===== config.mk =====
export PLATFORM = asap7
export DESIGN_NAME = daa_result_reader_flat
export DESIGN_NICKNAME = d
export VERILOG_FILES = /design/src/rtl/daa_pkg.sv /design/src/rtl/daa_result_reader_if.sv /design/src/rtl/daa_byte_unpack.sv /design/src/rtl/daa_result_reader.sv /design/src/flat_wrapper.sv
export SDC_FILE = /design/constraint.sdc
export NUM_CORES = 1
export LEC_CHECK = 0
export BUFFER_PORTS_ARGS = -buffer_cell BUFx4_ASAP7_75t_R
export CORE_MARGIN = 2
export CORE_UTILIZATION = 51
export CORNER = BC
export CTS_CLUSTER_DIAMETER = 10
export DETAILED_ROUTE_END_ITERATION = 8
export GPL_ROUTABILITY_DRIVEN = 0
export PLACE_DENSITY = 0.85
export SYNTH_ARGS = -nofsm -noshare
export SYNTH_HDL_FRONTEND = slang
export SYNTH_HIERARCHICAL = 1
export SYNTH_MINIMUM_KEEP_SIZE = 0
export SYNTH_SLANG_ARGS = --single-unit

===== constraint.sdc =====
# times in ps, capacitances in fF
create_clock -name clk -period 140 [get_ports clk]
set_input_delay 7 -clock clk [delete_from_list [all_inputs] [get_ports clk]]
set_output_delay 7 -clock clk [all_outputs]
set_load 1 [all_outputs]

===== src/rtl/daa_pkg.sv =====
// ============================================================================
// Module  : daa_pkg
// Brief   : Shared constants, field widths and FSM encoding for the DAA reader.
// Revision: 1.0 - initial release
// ============================================================================
`default_nettype none

package daa_pkg;

   localparam logic [1:0] SEL_RES_LO   = 2'd0;
   localparam logic [1:0] SEL_ERES_EXP = 2'd1;
   localparam logic [1:0] SEL_ERES_MID = 2'd2;
   localparam logic [1:0] SEL_RES_HI   = 2'd3;

   localparam int RES_W  = 10;
   localparam int ERES_W = 18;
   localparam int EXP_W  = 3;

   typedef enum logic [1:0] {
      ST_IDLE     = 2'd0,
      ST_SETTLE_W = 2'd1,
      ST_CAPTURE  = 2'd2,
      ST_PRESENT  = 2'd3
   } state_t;

endpackage

`default_nettype wire


===== src/rtl/daa_result_reader_if.sv =====
// ============================================================================
// Module  : daa_result_reader_if
// Brief   : MAC byte bus plus the valid/ready result word of the DAA reader.
// Revision: 1.0 - initial release
// ============================================================================
`default_nettype none

interface daa_result_reader_if;
   import daa_pkg::*;

   logic [1:0]        sel_o;
   logic [7:0]        byte_i;
   logic              hold_o;
   logic [RES_W-1:0]  res_o;
   logic [15:0]       res_sext_o;
   logic [ERES_W-1:0] eres_o;
   logic [EXP_W-1:0]  exp_o;
   logic              fmt_err_o;
   logic              valid_o;
   logic              ready_i;

   modport master (
      output sel_o, hold_o, res_o, res_sext_o, eres_o, exp_o, fmt_err_o, valid_o,
      input  byte_i, ready_i
   );

   modport slave (
      input  sel_o, hold_o, res_o, res_sext_o, eres_o, exp_o, fmt_err_o, valid_o,
      output byte_i, ready_i
   );

endinterface

`default_nettype wire


===== src/rtl/daa_byte_unpack.sv =====
// ============================================================================
// Module  : daa_byte_unpack
// Brief   : Rebuilds result/eResult/expResult from the four multiplexed bytes.
// Revision: 1.0 - initial release
// ============================================================================
`default_nettype none

module daa_byte_unpack
   import daa_pkg::*;
(
   input  wire logic [7:0]        i_byte0,
   input  wire logic [7:0]        i_byte1,
   input  wire logic [7:0]        i_byte2,
   input  wire logic [7:0]        i_byte3,
   output logic      [RES_W-1:0]  o_res,
   output logic      [ERES_W-1:0] o_eres,
   output logic      [EXP_W-1:0]  o_exp,
   output logic                   o_fmt_err
);

   // eResult is split low-to-high across bytes 1, 2 and 3.
   assign o_res     = {i_byte3[6:5], i_byte0};
   assign o_eres    = {i_byte3[4:0], i_byte2, i_byte1[7:3]};
   assign o_exp     = i_byte1[2:0];
   assign o_fmt_err = i_byte3[7];

endmodule

`default_nettype wire


===== src/rtl/daa_result_reader.sv =====
// ============================================================================
// Module  : daa_result_reader
// Brief   : Steps the MAC byte select, captures four bytes under hold, presents the word.
// Revision: 1.0 - initial release
// ============================================================================
`default_nettype none

module daa_result_reader
   import daa_pkg::*;
#(
   parameter int SETTLE   = 1,
   parameter bit SIGN_EXT = 1'b1
) (
   input  wire logic              clk,
   input  wire logic              rst_n,
   input  wire logic              start_i,
   output logic                   busy_o,
   daa_result_reader_if.master    bus
);

   localparam logic [3:0] c_CNT_RELOAD = 4'(SETTLE - 1);

   state_t            r_state;
   logic [3:0]        r_cnt;
   logic [1:0]        r_idx;
   logic [1:0]        r_sel;
   logic              r_hold;
   logic [7:0]        r_slot0;
   logic [7:0]        r_slot1;
   logic [7:0]        r_slot2;
   logic [RES_W-1:0]  r_res;
   logic [15:0]       r_res_sext;
   logic [ERES_W-1:0] r_eres;
   logic [EXP_W-1:0]  r_exp;
   logic              r_fmt_err;
   logic              r_valid;

   logic [RES_W-1:0]  w_res;
   logic [ERES_W-1:0] w_eres;
   logic [EXP_W-1:0]  w_exp;
   logic              w_fmt_err;
   logic [15:0]       w_res_sext;

   // The last byte is taken straight from the bus so the word latches in CAPTURE.
   daa_byte_unpack u_unpack (
      .i_byte0   (r_slot0),
      .i_byte1   (r_slot1),
      .i_byte2   (r_slot2),
      .i_byte3   (bus.byte_i),
      .o_res     (w_res),
      .o_eres    (w_eres),
      .o_exp     (w_exp),
      .o_fmt_err (w_fmt_err)
   );

   generate
      if (SIGN_EXT) begin : g_sext
         assign w_res_sext = {{(16-RES_W){w_res[RES_W-1]}}, w_res};
      end else begin : g_zext
         assign w_res_sext = {{(16-RES_W){1'b0}}, w_res};
      end
   endgenerate

   always_ff @(posedge clk or negedge rst_n) begin
      if (!rst_n) begin
         r_state    <= ST_IDLE;
         r_cnt      <= 4'd0;
         r_idx      <= 2'd0;
         r_sel      <= SEL_RES_LO;
         r_hold     <= 1'b0;
         r_slot0    <= 8'd0;
         r_slot1    <= 8'd0;
         r_slot2    <= 8'd0;
         r_res      <= '0;
         r_res_sext <= '0;
         r_eres     <= '0;
         r_exp      <= '0;
         r_fmt_err  <= 1'b0;
         r_valid    <= 1'b0;
      end else begin
         case (r_state)
            ST_IDLE: begin
               if (start_i) begin
                  r_idx   <= 2'd0;
                  r_sel   <= SEL_RES_LO;
                  r_hold  <= 1'b1;
                  r_cnt   <= c_CNT_RELOAD;
                  r_state <= ST_SETTLE_W;
               end
            end
            ST_SETTLE_W: begin
               if (r_cnt != 4'd0) begin
                  r_cnt <= r_cnt - 4'd1;
               end else begin
                  r_state <= ST_CAPTURE;
               end
            end
            ST_CAPTURE: begin
               if (r_idx != SEL_RES_HI) begin
                  case (r_idx)
                     SEL_RES_LO:   r_slot0 <= bus.byte_i;
                     SEL_ERES_EXP: r_slot1 <= bus.byte_i;
                     default:      r_slot2 <= bus.byte_i;
                  endcase
                  r_idx   <= r_idx + 2'd1;
                  r_sel   <= r_idx + 2'd1;
                  r_cnt   <= c_CNT_RELOAD;
                  r_state <= ST_SETTLE_W;
               end else begin
                  r_res      <= w_res;
                  r_res_sext <= w_res_sext;
                  r_eres     <= w_eres;
                  r_exp      <= w_exp;
                  r_fmt_err  <= w_fmt_err;
                  r_valid    <= 1'b1;
                  r_hold     <= 1'b0;
                  r_state    <= ST_PRESENT;
               end
            end
            ST_PRESENT: begin
               if (bus.ready_i) begin
                  r_valid <= 1'b0;
                  r_state <= ST_IDLE;
               end
            end
            default: r_state <= ST_IDLE;
         endcase
      end
   end

   assign busy_o         = (r_state != ST_IDLE);
   assign bus.sel_o      = r_sel;
   assign bus.hold_o     = r_hold;
   assign bus.res_o      = r_res;
   assign bus.res_sext_o = r_res_sext;
   assign bus.eres_o     = r_eres;
   assign bus.exp_o      = r_exp;
   assign bus.fmt_err_o  = r_fmt_err;
   assign bus.valid_o    = r_valid;

endmodule

`default_nettype wire


===== src/flat_wrapper.sv =====
// flat-port wrapper written by rule: the top's interface ports become plain ports
module daa_result_reader_flat import daa_pkg::*;
#(
   parameter int SETTLE   = 1,
   parameter bit SIGN_EXT = 1'b1
)
  (clk, rst_n, start_i, busy_o, bus_sel_o, bus_hold_o, bus_res_o, bus_res_sext_o, bus_eres_o, bus_exp_o, bus_fmt_err_o, bus_valid_o, bus_byte_i, bus_ready_i);
  daa_result_reader_if bus_i ();
  input  wire logic clk;
  input  wire logic rst_n;
  input  wire logic start_i;
  output logic busy_o;
  output wire logic [$bits(bus_i.sel_o)-1:0] bus_sel_o;
  output wire logic [$bits(bus_i.hold_o)-1:0] bus_hold_o;
  output wire logic [$bits(bus_i.res_o)-1:0] bus_res_o;
  output wire logic [$bits(bus_i.res_sext_o)-1:0] bus_res_sext_o;
  output wire logic [$bits(bus_i.eres_o)-1:0] bus_eres_o;
  output wire logic [$bits(bus_i.exp_o)-1:0] bus_exp_o;
  output wire logic [$bits(bus_i.fmt_err_o)-1:0] bus_fmt_err_o;
  output wire logic [$bits(bus_i.valid_o)-1:0] bus_valid_o;
  input wire logic [$bits(bus_i.byte_i)-1:0] bus_byte_i;
  input wire logic [$bits(bus_i.ready_i)-1:0] bus_ready_i;
  assign bus_sel_o = bus_i.sel_o;
  assign bus_hold_o = bus_i.hold_o;
  assign bus_res_o = bus_i.res_o;
  assign bus_res_sext_o = bus_i.res_sext_o;
  assign bus_eres_o = bus_i.eres_o;
  assign bus_exp_o = bus_i.exp_o;
  assign bus_fmt_err_o = bus_i.fmt_err_o;
  assign bus_valid_o = bus_i.valid_o;
  assign bus_i.byte_i = bus_byte_i;
  assign bus_i.ready_i = bus_ready_i;
  daa_result_reader #(.SETTLE(SETTLE), .SIGN_EXT(SIGN_EXT)) u_core (.clk(clk), .rst_n(rst_n), .start_i(start_i), .busy_o(busy_o), .bus(bus_i));
endmodule

== After elaboration in Yosys (flattened, before gate mapping) ==
Index checks and enable logic that the tools add are counted.

* Bits in writable memories: 0
* Bits of input ports: 12
* ROM bits: 0
* Flip-flop bits (word level): 76
* Bits in latches: 0
* Logic and storage cells: 63
* Output and inout port bits: 53
* Memories: 0

* Order comparisons: 0
* Bitwise operators: 2
* Multiply operators: 0
* Shift operators: 0
* Div/mod/pow operators: 0
* Equal/unequal tests: 11
* Reductions and logical operators: 17
* Add/sub/neg operators: 2
* Mux-type cells: 18

{| class="wikitable"
|+ Operators by type and width
! cell !! number
|-
| AND reduction 3 bit || 7
|-
| 2-to-1 mux 2 bit || 6
|-
| 2-to-1 mux 4 bit || 3
|-
| one-hot mux 4 bit (3 select lines) || 1
|-
| != test 2 bit, second input constant || 5
|-
| one-hot mux 2 bit (4 select lines) || 1
|-
| nonzero test 2 bit || 3
|-
| == test 2 x 1 -> 1 bit, second input constant || 2
|-
| == test 2 bit, second input constant || 2
|-
| logical NOT 2 bit || 2
|-
| 2-to-1 mux 1 bit || 4
|-
| != test 2 x 1 -> 1 bit, second input constant || 2
|-
| one-hot mux 1 bit (2 select lines) || 2
|-
| one-hot mux 2 bit (2 select lines) || 1
|-
| AND reduction 4 bit || 1
|-
| nonzero test 4 bit || 1
|-
| subtractor 4 x 1 -> 4 bit, second input constant || 1
|-
| nonzero test 3 bit || 1
|-
| adder 2 x 1 -> 2 bit, second input constant || 1
|-
| NOT 1 bit || 2
|-
| AND reduction 2 bit || 1
|-
| OR reduction 2 bit || 1
|}

== Depth between registers and ports, before layout ==
Gate-level depths: netlist (run 1).

* Depth in word-level cells: 4
* Depth in mapped cells: 7

== Cells and area by module ==
Netlist (run 1), hierarchy kept.

{| class="wikitable"
|+ By module, submodules not included
! module !! times used !! area an instance (µm²) !! cells an instance !! sequential area each (µm²)
|-
| daa_result_reader || 1 || 45.548 || 315 || 25.019
|-
| daa_byte_unpack || 1 || 2.333 || 32 || 0.000
|}

== Least setup slack after synthesis (run 1) ==
Ideal clock, no wire load.

* Kind: register to register
* From: register, netlist name u_core/bus.sel_o[1]
* To: register u_core.r_slot1[5]
* Path buffers: 2
* Stages on the path, launching flop included: 7
* Data arrival time: 149.8 ps
* Period minus slack after synthesis: 164.5 ps
* Path slack: -24.5 ps
* Library setup time: 14.6 ps
* Cell sequence: DFFASRHQNx1 INVx3 OR4x1 BUFx6f BUFx12f NAND2x1 OA21x2

{| class="wikitable"
|+ RTL lines
! element !! line !! source
|-
| end signal: assignment || daa_result_reader.sv:102 || <nowiki>SEL_ERES_EXP: r_slot1 <= bus.byte_i;</nowiki>
|-
| end: declaration || daa_result_reader.sv:29 || <nowiki>logic [7:0] r_slot1;</nowiki>
|}

== Worst setup path after layout (run 1) ==
* From: register u_core.r_state[0]
* To: register u_core.r_eres[7] (netlist: u_core/bus.eres_o[7])

* Word-level cells in the longest chain between the ends: 2

{| class="wikitable"
|+ RTL lines
! element !! line !! source
|-
| start: declaration || daa_result_reader.sv:23 || <nowiki>state_t r_state;</nowiki>
|-
| start signal: assignment || daa_result_reader.sv:66 || <nowiki>r_state <= ST_IDLE;</nowiki>
|-
| start signal: assignment || daa_result_reader.sv:88 || <nowiki>r_state <= ST_SETTLE_W;</nowiki>
|-
| start signal: assignment || daa_result_reader.sv:95 || <nowiki>r_state <= ST_CAPTURE;</nowiki>
|-
| == test 2 bit || daa_result_reader.sv:81 || <nowiki>case (r_state)</nowiki>
|-
| AND reduction 2 bit (no source line) || n/a ||
|-
| end signal: assignment || daa_result_reader.sv:112 || <nowiki>r_eres <= w_eres;</nowiki>
|-
| end: declaration || daa_result_reader.sv:33 || <nowiki>logic [ERES_W-1:0] r_eres;</nowiki>
|}

Every way passes these cells.
A chain may end at the register's enable or synchronous reset.

==> results by group, run 1 <==
Route
  – Detailed Route WL: ~990 um
  – Initial DRC count: roughly 160
  – M4 wire len: a little under 100 um
  – Via count: 3275
  – Vias per cell: 5.80
  – M2 wire length: ~320 um
  – Total iterations of the first detailed-routing run: 4
  – DRC: 0
  – Max Used Layer: M5
  – Post-route ant nets: 0
  – WL per Instance: 1.76 um
  – M3 WL: 528 um

Clock network
  – Sink Count: 66
  – Root buf cell: BUFx2
  – CTS Buffer Depth: 2
  – TritonCTS clock tree: built
  – Clock Latency Late Sink: about 45 ps
  – Clock slew at reported path FFs: ~23 ps
  – Htree depth: 3
  – Num CTS Buffers: 9

Cells and area
  – Multi-input gate area: 15.2 um^2
  – Final core utilization: 70.4%
  – Fill cells: approximately 410
  – Register Area: ~25 um^2
  – Area added between synthesis and finish: 33.6%
  – Final nets: 503
  – Proportion of layout cells with a drive suffix above 1: 39.0%
  – Final Non-Filler Cells: 565
  – Inserted Diodes: 0

Die
  – Die Height: 13.7 um
  – Core footprint: roughly 90 um^2
  – Die Wd: roughly 14 um
  – Number of I/O pins: 65
  – Rows: 35
  – Starting Density: approximately 53%
  – Die area: 187 um^2

Setup path
  – Crit path DAT: 193 ps
  – Setup CP Type: reg -> reg
  – Worst Reg-to-Reg Cells: 6
  – Largest fanout on the critical path: 14
  – Worst setup EP type: register
  – Reg2Reg Launch Point: u_core/r_state[0]$_DFFE_PN0P_
  – Critical Path Start Type: register
  – R2r setup slk: -21 ps
  – FF-to-FF End: u_core/bus.eres_o[7]$_DFFE_PN0P_
  – Crit path required time: 172 ps

Global route
  – First-pass GRT wire length: 1600 um
  – Total gr overflow: 0
  – Largest net degree at the start of global routing: 67
  – Vias in the first global route: approximately 3100
  – Gr usage total: 6.47%

Power
  – VDD IR-drop max: 15.2 mV
  – Pwr per Cell Area: 62900 mW/mm^2
  – Power Total: 4.02 mW
  – Leak Pwr: 33.5 nW

Hold path
  – Hold path cells: 5
  – Min-Delay Endpoint: u_core/bus.hold_o$_DFFE_PN0P_
  – Hold path start: start_i
  – Min-Delay Path Class: in -> reg

Place
  – Detailed Place HPWL: about 660 um
  – Port bufs: 64
  – Worst slack, placed: -15.9 ps
  – Post-placement cell count: 509

Timing
  – Fmax: 6210 MHz
  – Slew Viols, Final: 0
  – # setup viols final: between 70 and 80
  – Tmin final: 161 ps
  – Total Neg Setup Slack: -1142 ps
  – Worst Tran Pin Value: 216 ps
  – Final Hold Violating Endpoints: 0
  – Clock Skew: 3.63 ps
  – RSZ-0062 raised after global routing: yes
  – Worst Setup Slack, final: -20.9 ps
  – Final Cycle Share: 115%
  – Rel. slew slack: between 30% and 40%

Run status
  – Status: finished, violations left
  – Violated checks: setup timing

Yosys
  – Post-synth top area share: 52.3%
  – Mean area per synthesized cell: 0.138 um^2
  – Post-synth top area cell: DFFASRHQNx1
  – Synth Cell Area: 47.9 um^2
  – Synthesis-stage register bit count: 66
  – Synth cell types: 29
  – Synthesis Warnings: 34
  – Synth Instances: 347
  – Top post-synthesis cells by area: DFFASRHQNx1 52%, AO21x1 9.3%, NOR2x1 8.8%, BUFx2 7.5%, INVx1 5.9%
  – Seq/Total Area, Yosys: a little over half

Flow run
  – Max cap viols: 0
## report_power, final
part / switching (mW) / internal (mW) / leakage, nW
sequential: 0.283 / 1.11 / 7.39
clock: 0.244 / 0.302 / 1.42
combinational: 0.818 / 1.27 / 24.7
## registers in the layout, summed over array words and instances (netlist names)
signal and flops:
u_core/r_slot2 8, u_core/r_state 2, u_core/bus.sel_o 2, u_core/bus.fmt_err_o 1, u_core/bus.hold_o 1, u_core/bus.res_sext_o 10
u_core/r_slot0 8, u_core/r_cnt 4, u_core/bus.exp_o 3, u_core/r_slot1 8, u_core/bus.eres_o 18, u_core/bus.valid_o 1
## cells in the mapped netlist
cell,count
AO21x2,2
OR5x1,1
INVx1,65
TIEHIx1,1
AND3x4,1
OA21x2,10
INVx2,1
OAI22x1,2
AND4x1,2
AND2x2,3
NOR2x2,1
BUFx4f,3
AOI21x1,1
OR2x2,1
OR3x1,2
OA22x2,1
NOR2x1,48
BUFx6f,5
AO21x1,51
OAI21x1,4
BUFx12f,4
AND3x1,3
NAND2x1,12
BUFx3,2
BUFx2,49
OR4x1,2
INVx3,1
OA211x2,3
DFFASRHQNx1,66
## per-layer routing
metal | global-route usage [%] | up-vias
M7 | 0 | -
M1 | - | 1233
M5 | 2.34 | 0
M3 | 13.9 | 245
M2 | 12.6 | 1737
M4 | 2.66 | 60
M6 | 0 | 0
## cells by family after synthesis
family | share of synthesized area (%)
flip-flops | 52.3
AO/OA/AOI/OAI | 14.7
other | 0.0914
AND/OR/NAND/NOR | 14.4
buffers and inverters | 18.5
## what timing repair did
action                                  4_1_cts  5_1_grt
setup buffers                                10        5
hold endpoints to repair                    100        1
resized for setup                            31       33
pin swaps                                     8        6
hold buffers                                 20        1
endpoints found under the setup margin       76       79
gates cloned                                  5        0
## cells in the final DEF (no fill, tap or decap)
master and count:
AND2x2 2, AND2x4 1, AND3x1 2, AND3x2 2
AND3x4 1, AND4x1 2, AO21x1 50, AO21x2 3
AOI21x1 1, BUFx12 3, BUFx12f 3, BUFx2 31
BUFx3 24, BUFx4 49, BUFx4f 7, BUFx6f 26
BUFx8 2, DFFASRHQNx1 66, INVx1 62, INVx2 3
INVx3 2, NAND2x1 7, NAND2x2 5, NOR2x1 35
NOR2x2 14, OA211x2 3, OA21x2 10, OA22x2 1
OAI21x1 4, OAI22x1 2, OR2x2 1, OR3x1 2
OR4x1 2, OR5x1 1, TIEHIx1 66
## final cells by class
cell class / instances / share of cell area (%)
Sequential cell: 66 / 39.1
Timing Repair Buffer: 130 / 21.9
Tie cell: 66 / 4.51
Multi-Input combinational cell: 151 / 23.8
Tap cell: 70 / 3.19
Inverter: 67 / 4.74
Clock buffer: 15 / 2.78
## how the worst max path moves through the flow
stage                                    start                               end
2_1_floorplan  u_core/bus.sel_o[1]$_DFFE_PN0P_     u_core/r_slot1[5]$_DFFE_PN0P_
6_report         u_core/r_state[0]$_DFFE_PN0P_  u_core/bus.eres_o[7]$_DFFE_PN0P_
3_3_place_gp     u_core/r_state[1]$_DFFE_PN0P_   u_core/bus.exp_o[2]$_DFFE_PN0P_
4_1_cts        u_core/bus.sel_o[1]$_DFFE_PN0P_     u_core/r_slot1[3]$_DFFE_PN0P_
3_5_place_dp     u_core/r_state[1]$_DFFE_PN0P_     u_core/r_slot1[7]$_DFFE_PN0P_
5_1_grt          u_core/r_state[1]$_DFFE_PN0P_   u_core/bus.exp_o[0]$_DFFE_PN0P_
## through the flow
step	hold WS, ps	instance area (um^2)
2_1_floorplan	-9.90	51.6
3_3_place_gp	28.5	56.5
3_5_place_dp	29.2	56.5
4_1_cts	0.967	62.4
5_1_grt	1.11	64.0
6_report	4.70	64.0
## critical path, stage by stage (launching register included)
cell	delay, ps
DFFASRHQNx1	47
BUFx3	20
BUFx6f	14
AND3x4	24
BUFx12f	18
NOR2x1	8
AO21x1	12
No activity file was read; power rests on OpenSTA's default activity.
==> run 2, diff against run 1 <==
--- a/config.mk
+++ b/config.mk
@@ -12,6 +12,7 @@
 export CTS_CLUSTER_DIAMETER = 10
 export DETAILED_ROUTE_END_ITERATION = 8
 export GPL_ROUTABILITY_DRIVEN = 0
+export GPL_TIMING_DRIVEN = 0
 export PLACE_DENSITY = 0.85
 export SYNTH_ARGS = -nofsm -noshare
 export SYNTH_HDL_FRONTEND = slang
==> run 2 against run 1 <==
Compared with the run above:
- the flow still finishes with violations (setup timing)
- hold slack got worse by 2.4 ps
- combinational power rose by 15%
- non-clock buffer count grew 53
- worst setup slack lost 6.9 ps
- first-iteration DRC count is 14% lower
- critical path type unchanged
- largest power group unchanged
==> results by group, run 2 (synthesized netlist as in run 1, its figures left out) <==
Global route
  – Largest net degree at the start of global routing: between 60 and 70
  – Total gr overflow: 0
  – First-pass GRT wire length: 1640 um
  – Gr busiest metal: M3
  – M2 global-route usage: 13.2%
  – M4 Usage GRT: 1.83%
  – Vias in the first global route: 3268
  – Gr usage total: 6.52%
  – M3 usage: 14.0%

Clock network
  – Num CTS Buffers: 9
  – Root buf cell: BUFx2
  – TritonCTS clock tree: built
  – Clock Latency Late Sink: around 46 ps
  – Sink Count: 66
  – CTS Buffer Depth: 2
  – Htree depth: 3
  – Clock slew at reported path FFs: 24 ps

Flow run
  – Max cap viols: 0

Setup path
  – Setup CP Type: reg -> reg
  – Largest fanout on the critical path: 5
  – Worst setup EP type: register
  – Crit path DAT: 200 ps
  – Crit path required time: 172 ps
  – Critical Path Start Type: register
  – Critical path cell sequence: BUFx6f > INVx3 > OR4x1 > BUFx6f > BUFx12f > NAND2x1 > OA21x2
  – Most common cell on crit path: BUFx6f
  – CP max stage delay: between 40 and 50 ps
  – Slowest CP cell: DFFASRHQNx1

Power
  – VDD IR-drop max: 17.8 mV
  – Power Total: between 4 and 5 mW
  – Leak Pwr: 38.5 nW
  – Pwr per Cell Area: 61800 mW/mm^2

Die
  – Core footprint: a little over 90 um^2
  – Die area: 187 um^2
  – Rows: 35
  – Starting Density: 52.7%
  – Die Height: 13.7 um
  – Die Wd: 13.7 um
  – Number of I/O pins: 65

Cells and area
  – Area added between synthesis and finish: 44.4%
  – Inserted Diodes: 0
  – Commonest non-fill, non-tap cell in the layout: BUFx2
  – Commonest non-fill, non-tap cells in the layout: 69 x BUFx2, 66 x DFFASRHQNx1, 66 x TIEHIx1
  – Final Non-Filler Cells: around 600
  – Proportion of layout cells with a drive suffix above 1: 45.6%
  – Max FFs per register: 18
  – Fill cells: ~380
  – Final nets: about 560
  – Final core utilization: 76.1%

Timing
  – Final Cycle Share: 120%
  – Worst Setup Slack, final: -27.8 ps
  – Slew Viols, Final: 0
  – Fmax: 5960 MHz
  – Tmin final: approximately 170 ps
  – Clock Skew: 4.05 ps
  – Rel. slew slack: 28.1%
  – Worst Tran Pin Value: 230 ps
  – # setup viols final: 76
  – Final hold slack: between 2 and 2.5 ps
  – Final Hold Violating Endpoints: 0
  – RSZ-0062 raised after global routing: yes

Route
  – Total iterations of the first detailed-routing run: 4
  – Detailed Route WL: 1090 um
  – Vias per cell: 5.77
  – Initial DRC count: 140
  – DRC: 0
  – Via count: 3564
  – Post-route ant nets: 0
  – WL per Instance: 1.77 um

Place
  – Port bufs: 64
  – Worst slack, placed: -27.8 ps
  – Post-placement cell count: about 550
  – Detailed Place HPWL: a little under 700 um

Hold path
  – Min-Delay Path Class: in -> reg

Run status
  – Status: finished, violations left
  – Violated checks: setup timing
-- run 2: changes by cell type in the layout (fill, tap and decap cells not counted), sizes merged --
cell and delta:
AND3 -1, INV +3, BUF +51
-- run 2: cell type report --
cell class	count	area, um^2	share of cell area (%)
clock buffers	13	1.31	1.90
inverters	67	3.00	4.34
plain buffers	54	5.92	8.56
flip-flops and latches	66	25.0	36.2
tie cells	66	2.89	4.17
repair buffers	129	13.3	19.3
clock inverters	3	0.248	0.358
multi-input cells	150	15.4	22.2
well taps	70	2.04	2.95
-- run 2: worst paths after layout --
path                                                 start                                   end  slack [ps]  cells after the start
min in group asynchronous                            rst_n  u_core/bus.res_sext_o[5]$_DFFE_PN0P_          24                      3
min                                          bus_byte_i[7]      u_core/bus.fmt_err_o$_DFFE_PN0P_           2                      4
max in group asynchronous                            rst_n         u_core/r_slot2[5]$_DFFE_PN0P_          61                      3
max                        u_core/bus.sel_o[1]$_DFFE_PN0P_         u_core/r_slot1[5]$_DFFE_PN0P_         -28                      7
max reg2reg                u_core/bus.sel_o[1]$_DFFE_PN0P_         u_core/r_slot1[5]$_DFFE_PN0P_         -28                      7
min reg2reg                  u_core/bus.hold_o$_DFFE_PN0P_         u_core/bus.hold_o$_DFFE_PN0P_          41                      1
-- run 2: timing repair --
| action | 4_1_cts | 5_1_grt |
|---|---|---|
| hold buffers | 22 | 5 |
| hold endpoints to repair | 102 | 5 |
| gates cloned | 3 | 0 |
| endpoints found under the setup margin | 85 | 80 |
| pin swaps | 7 | 6 |
| resized for setup | 44 | 20 |
| setup buffers | 31 | 5 |
-- run 2: per-stage QoR --
step,area [um^2],TNS (ps)
finish,69.2,-1617
global route,69.2,-1812
CTS,67.5,-1239
detailed placement,60.2,-1221
global placement,60.2,-1134
floorplan,51.6,-806
-- run 2: report_power, final --
group	internal [mW]	switching [mW]
logic	1.50	0.900
clock network	0.219	0.264
registers	1.11	0.284
total	2.83	1.45
-- run 2: per-layer routing --
metal / vias to the layer above / wire [um]
M1: 1336 / -
M2: 1912 / 347
M3: 262 / 596
M4: 54 / 101
M5: 0 / 45
M6: 0 / 0
M7: - / 0
-- run 2: worst max-delay path: cells and delay by family (launching register included) --
| kind | cells | cell delay [ps] |
|---|---|---|
| buffers and inverters | 4 | 54 |
| DFF | 1 | 46 |
| and+or+nand+nor | 2 | 35 |
| AOI/OAI and AO/OA | 1 | 17 |
==> run 3, diff against run 2 <==
--- a/config.mk
+++ b/config.mk
@@ -5,15 +5,16 @@
 export SDC_FILE = /design/constraint.sdc
 export NUM_CORES = 1
 export LEC_CHECK = 0
+export ABC_AREA = 1
 export BUFFER_PORTS_ARGS = -buffer_cell BUFx4_ASAP7_75t_R
 export CORE_MARGIN = 2
-export CORE_UTILIZATION = 51
+export CORE_UTILIZATION = 57
 export CORNER = BC
 export CTS_CLUSTER_DIAMETER = 10
 export DETAILED_ROUTE_END_ITERATION = 8
 export GPL_ROUTABILITY_DRIVEN = 0
 export GPL_TIMING_DRIVEN = 0
-export PLACE_DENSITY = 0.85
+export PLACE_DENSITY = 0.89
 export SYNTH_ARGS = -nofsm -noshare
 export SYNTH_HDL_FRONTEND = slang
 export SYNTH_HIERARCHICAL = 1
==> constraint.sdc (replaced) <==
# times in ps, capacitances in fF
create_clock -name clk -period 180 [get_ports clk]
set_input_delay 9 -clock clk [delete_from_list [all_inputs] [get_ports clk]]
set_output_delay 9 -clock clk [all_outputs]
set_load 1 [all_outputs]
==> run 3 against run 2 <==
Compared with the run above:
- the flow now finishes without violations
- wire length fell by 8.1%
- die area fell by 6.7%
- maximum frequency fell by 3.4%
- first-iteration DRC count fell by 31%
- clock power fell by 23%
- cell area fell by 7.6%
- critical path type unchanged
- critical endpoint unchanged
- largest power group unchanged
==> results by group, run 3 <==
Setup path
  – FF-to-FF End: u_core/r_slot1[5]$_DFFE_PN0P_
  – Crit path required time: 212 ps
  – Worst setup EP type: register
  – Largest fanout on the critical path: 10
  – Crit path DAT: 205 ps
  – Setup CP Type: reg -> reg
  – Reg2Reg Launch Point: u_core/r_state[0]$_DFFE_PN0P_
  – Critical Path Start Type: register
  – R2r setup slk: around 6.3 ps
  – Setup crit end: u_core/r_slot1[5]$_DFFE_PN0P_
  – Worst setup path startpoint: u_core/r_state[0]$_DFFE_PN0P_
  – Worst Reg-to-Reg Cells: 8

Clock network
  – Sink Count: 66
  – Clock slew at reported path FFs: 23 ps
  – Clock Latency Late Sink: 44 ps
  – Root buf cell: BUFx2
  – CTS Buffer Depth: 2
  – TritonCTS clock tree: built
  – Num CTS Buffers: 9
  – Htree depth: 3

Route
  – Via count: around 3600
  – DRC: 0
  – M4 wire len: ~110 um
  – Total iterations of the first detailed-routing run: 4
  – Initial DRC count: 97
  – Vias per cell: 5.89
  – WL per Instance: 1.66 um
  – M3 WL: 519 um
  – Post-route ant nets: 0
  – M2 wire length: 346 um
  – Detailed Route WL: 1000 um

Timing
  – Final Hold Violating Endpoints: 0
  – Clock Skew: 3.00 ps
  – Total Neg Setup Slack: 0 ps
  – RSZ-0062 raised after global routing: no
  – Worst Tran Pin Value: 99.5 ps
  – Tmin final: 174 ps
  – Fmax: between 5000 and 6000 MHz
  – # setup viols final: 0
  – Slew Viols, Final: 0
  – Rel. slew slack: 68.9%
  – Final Cycle Share: 96.5%

Yosys
  – Post-synth top cells: 70 x INVx1, 66 x DFFASRHQNx1, 58 x BUFx2, 45 x AO21x1, 43 x AND3x1
  – Top post-synthesis cells by area: DFFASRHQNx1 52%, BUFx2 8.7%, AO21x1 8.1%, AND3x1 7.8%, INVx1 6.3%
  – Synthesis-stage register bit count: 66
  – Post-synth top area cell: DFFASRHQNx1
  – Synthesis Warnings: 34
  – Synth cell types: 21
  – Mean area per synthesized cell: 0.134 um^2
  – Ys async rst share: 100%
  – Count leader, synth: INVx1
  – Seq/Total Area, Yosys: between 50% and 60%
  – Synth Cell Area: 48.5 um^2
  – Post-synth top area share: between 50% and 60%
  – Post-synth top flop: DFFASRHQNx1
  – Synth Instances: 361

Die
  – Rows: 33
  – Die Wd: 13.2 um
  – Die area: about 170 um^2
  – Starting Density: 59.6%
  – Number of I/O pins: 65
  – Die Height: roughly 13 um
  – Core footprint: 81.3 um^2

Power
  – VDD IR-drop max: 9.73 mV
  – Pwr per Cell Area: 43600 mW/mm^2
  – Sequential fraction of design power: a little over a third
  – Leak Pwr: 30.9 nW
  – Switching power: 983 uW
  – Combinational power share: 51.5%
  – Int Power: 1.80 mW
  – Switching part of the total power: 35.3%
  – Clock share of power: 13.4%

Place
  – Port bufs: 64
  – Detailed Place HPWL: a little over 700 um
  – Post-placement cell count: 556

Cells and area
  – Final Non-Filler Cells: 604
  – Max FFs per register: 18
  – Proportion of layout cells with a drive suffix above 1: between 30% and 40%
  – Commonest non-fill, non-tap cells in the layout: 92 x BUFx2, 70 x INVx1, 66 x DFFASRHQNx1, 66 x TIEHIx1, 64 x BUFx4
  – Inserted Diodes: 0
  – Commonest non-fill, non-tap cell in the layout: BUFx2
  – Area added between synthesis and finish: 31.8%
  – Final nets: 545

Run status
  – Status: complete, no violations

Hold path
  – Min-Delay Path Class: in -> reg

Global route
  – Total gr overflow: 0
  – Largest net degree at the start of global routing: 36
  – Gr usage total: 7.01%
  – Vias in the first global route: 3306
  – First-pass GRT wire length: 1620 um

Flow run
  – Max cap viols: 0
==> run 3: changes by cell type after synthesis, moves of 5 or more <==
cell	previous run	this run
AND3x1	3	43
AO21x1	51	45
BUFx2	49	58
INVx1	65	70
NAND2x1	12	33
NOR2x1	48	4
OA21x2	10	3
OAI21x1	4	23
==> run 3: through the flow <==
step | setup WS (ps) | utilization (%) | hold slack [ps] | area [um^2] | total power, mW
after floorplan | 17.0 | - | -7.90 | 51.3 | 1.92
after global placement | 2.15 | 73.5 | 33.4 | 59.8 | 2.34
after detailed placement | 0.211 | 73.5 | 33.6 | 59.8 | 2.37
after CTS | 4.03 | 77.6 | 3.00 | 63.1 | 2.74
after global routing | 0.0587 | 78.6 | 1.76 | 63.9 | 2.88
final | 6.28 | 78.6 | 4.80 | 63.9 | 2.78
==> run 3: layer usage <==
metal / vias to the layer above / global-route usage [%] / part of all wire (%)
M2: 1925 / 14.7 / 34
M6: 0 / 0 / 0
M5: 0 / 2.25 / 3.2
M7: - / 0 / 0
M1: 1345 / - / -
M3: 244 / 14.7 / 52
M4: 43 / 2.57 / 10
==> run 3: how the worst min path moves through the flow <==
stage	to	slack, ps	depth (start not counted)	from
final	u_core/r_slot0[0]$_DFFE_PN0P_	5	4	bus_byte_i[0]
after global routing	u_core/r_slot0[1]$_DFFE_PN0P_	2	4	bus_byte_i[1]
after CTS	u_core/r_slot0[0]$_DFFE_PN0P_	3	4	bus_byte_i[0]
after detailed placement	u_core/r_slot2[2]$_DFFE_PN0P_	34	3	bus_byte_i[2]
after global placement	u_core/bus.valid_o$_DFFE_PN0P_	33	3	bus_ready_i
after floorplan	u_core/bus.eres_o[0]$_DFFE_PN0P_	-8	0	rst_n
==> run 3: layout make-up <==
type | instances | area (um^2)
sequential | 66 | 25.0
clock inverter | 1 | 0.0729
inverter | 71 | 3.15
tap | 66 | 1.92
fill | 370 | 17.4
tie | 66 | 2.89
multi-input combinational | 159 | 15.0
timing repair buffer | 96 | 9.00
clock buffer | 15 | 1.50
buffer | 64 | 5.28
==> run 3: worst max-delay path, cell delays in order, from the launching register on <==
cell	delay, ps
DFFASRHQNx1	46
BUFx6f	17
INVx4	8
NOR2x2	15
AND3x1	22
BUFx6f	17
BUFx12f	16
NAND2x1	9
OAI21x1	6
==> run 3: timing repair <==
| item | in CTS | in global routing |
|---|---|---|
| hold buffers | 23 | 0 |
| setup buffers | 0 | 9 |
| setup endpoints to repair | 24 | 20 |
| endpoints found under the hold margin | 95 | 0 |
| gates resized for setup | 1 | 0 |
| pin swaps | 0 | 2 |
| cloned | 0 | 0 |
==> run 3: power by group through the flow <==
stage          Sequential [mW]  Combinational (mW)  Clock (mW)
2_1_floorplan            0.979               0.942           0
3_3_place_gp             0.990                1.35           0
3_5_place_dp             0.996                1.37           0
4_1_cts                  0.981                1.39       0.373
5_1_grt                  0.990                1.50       0.389
6_report                 0.978                1.43       0.374
==> run 3: cell families (layout without fill, tap and decap cells) <==
| logic type | Yosys count | count (layout) | share of synthesized area, % |
|---|---|---|---|
| AO/OA/AOI/OAI | 72 | 72 | 14.5 |
| other | 1 | 66 | 0.0902 |
| buffers and inverters | 135 | 247 | 17.4 |
| AND/OR/NAND/NOR | 86 | 86 | 16.1 |
| flip-flops | 66 | 66 | 51.6 |
| XOR/XNOR | 1 | 1 | 0.331 |
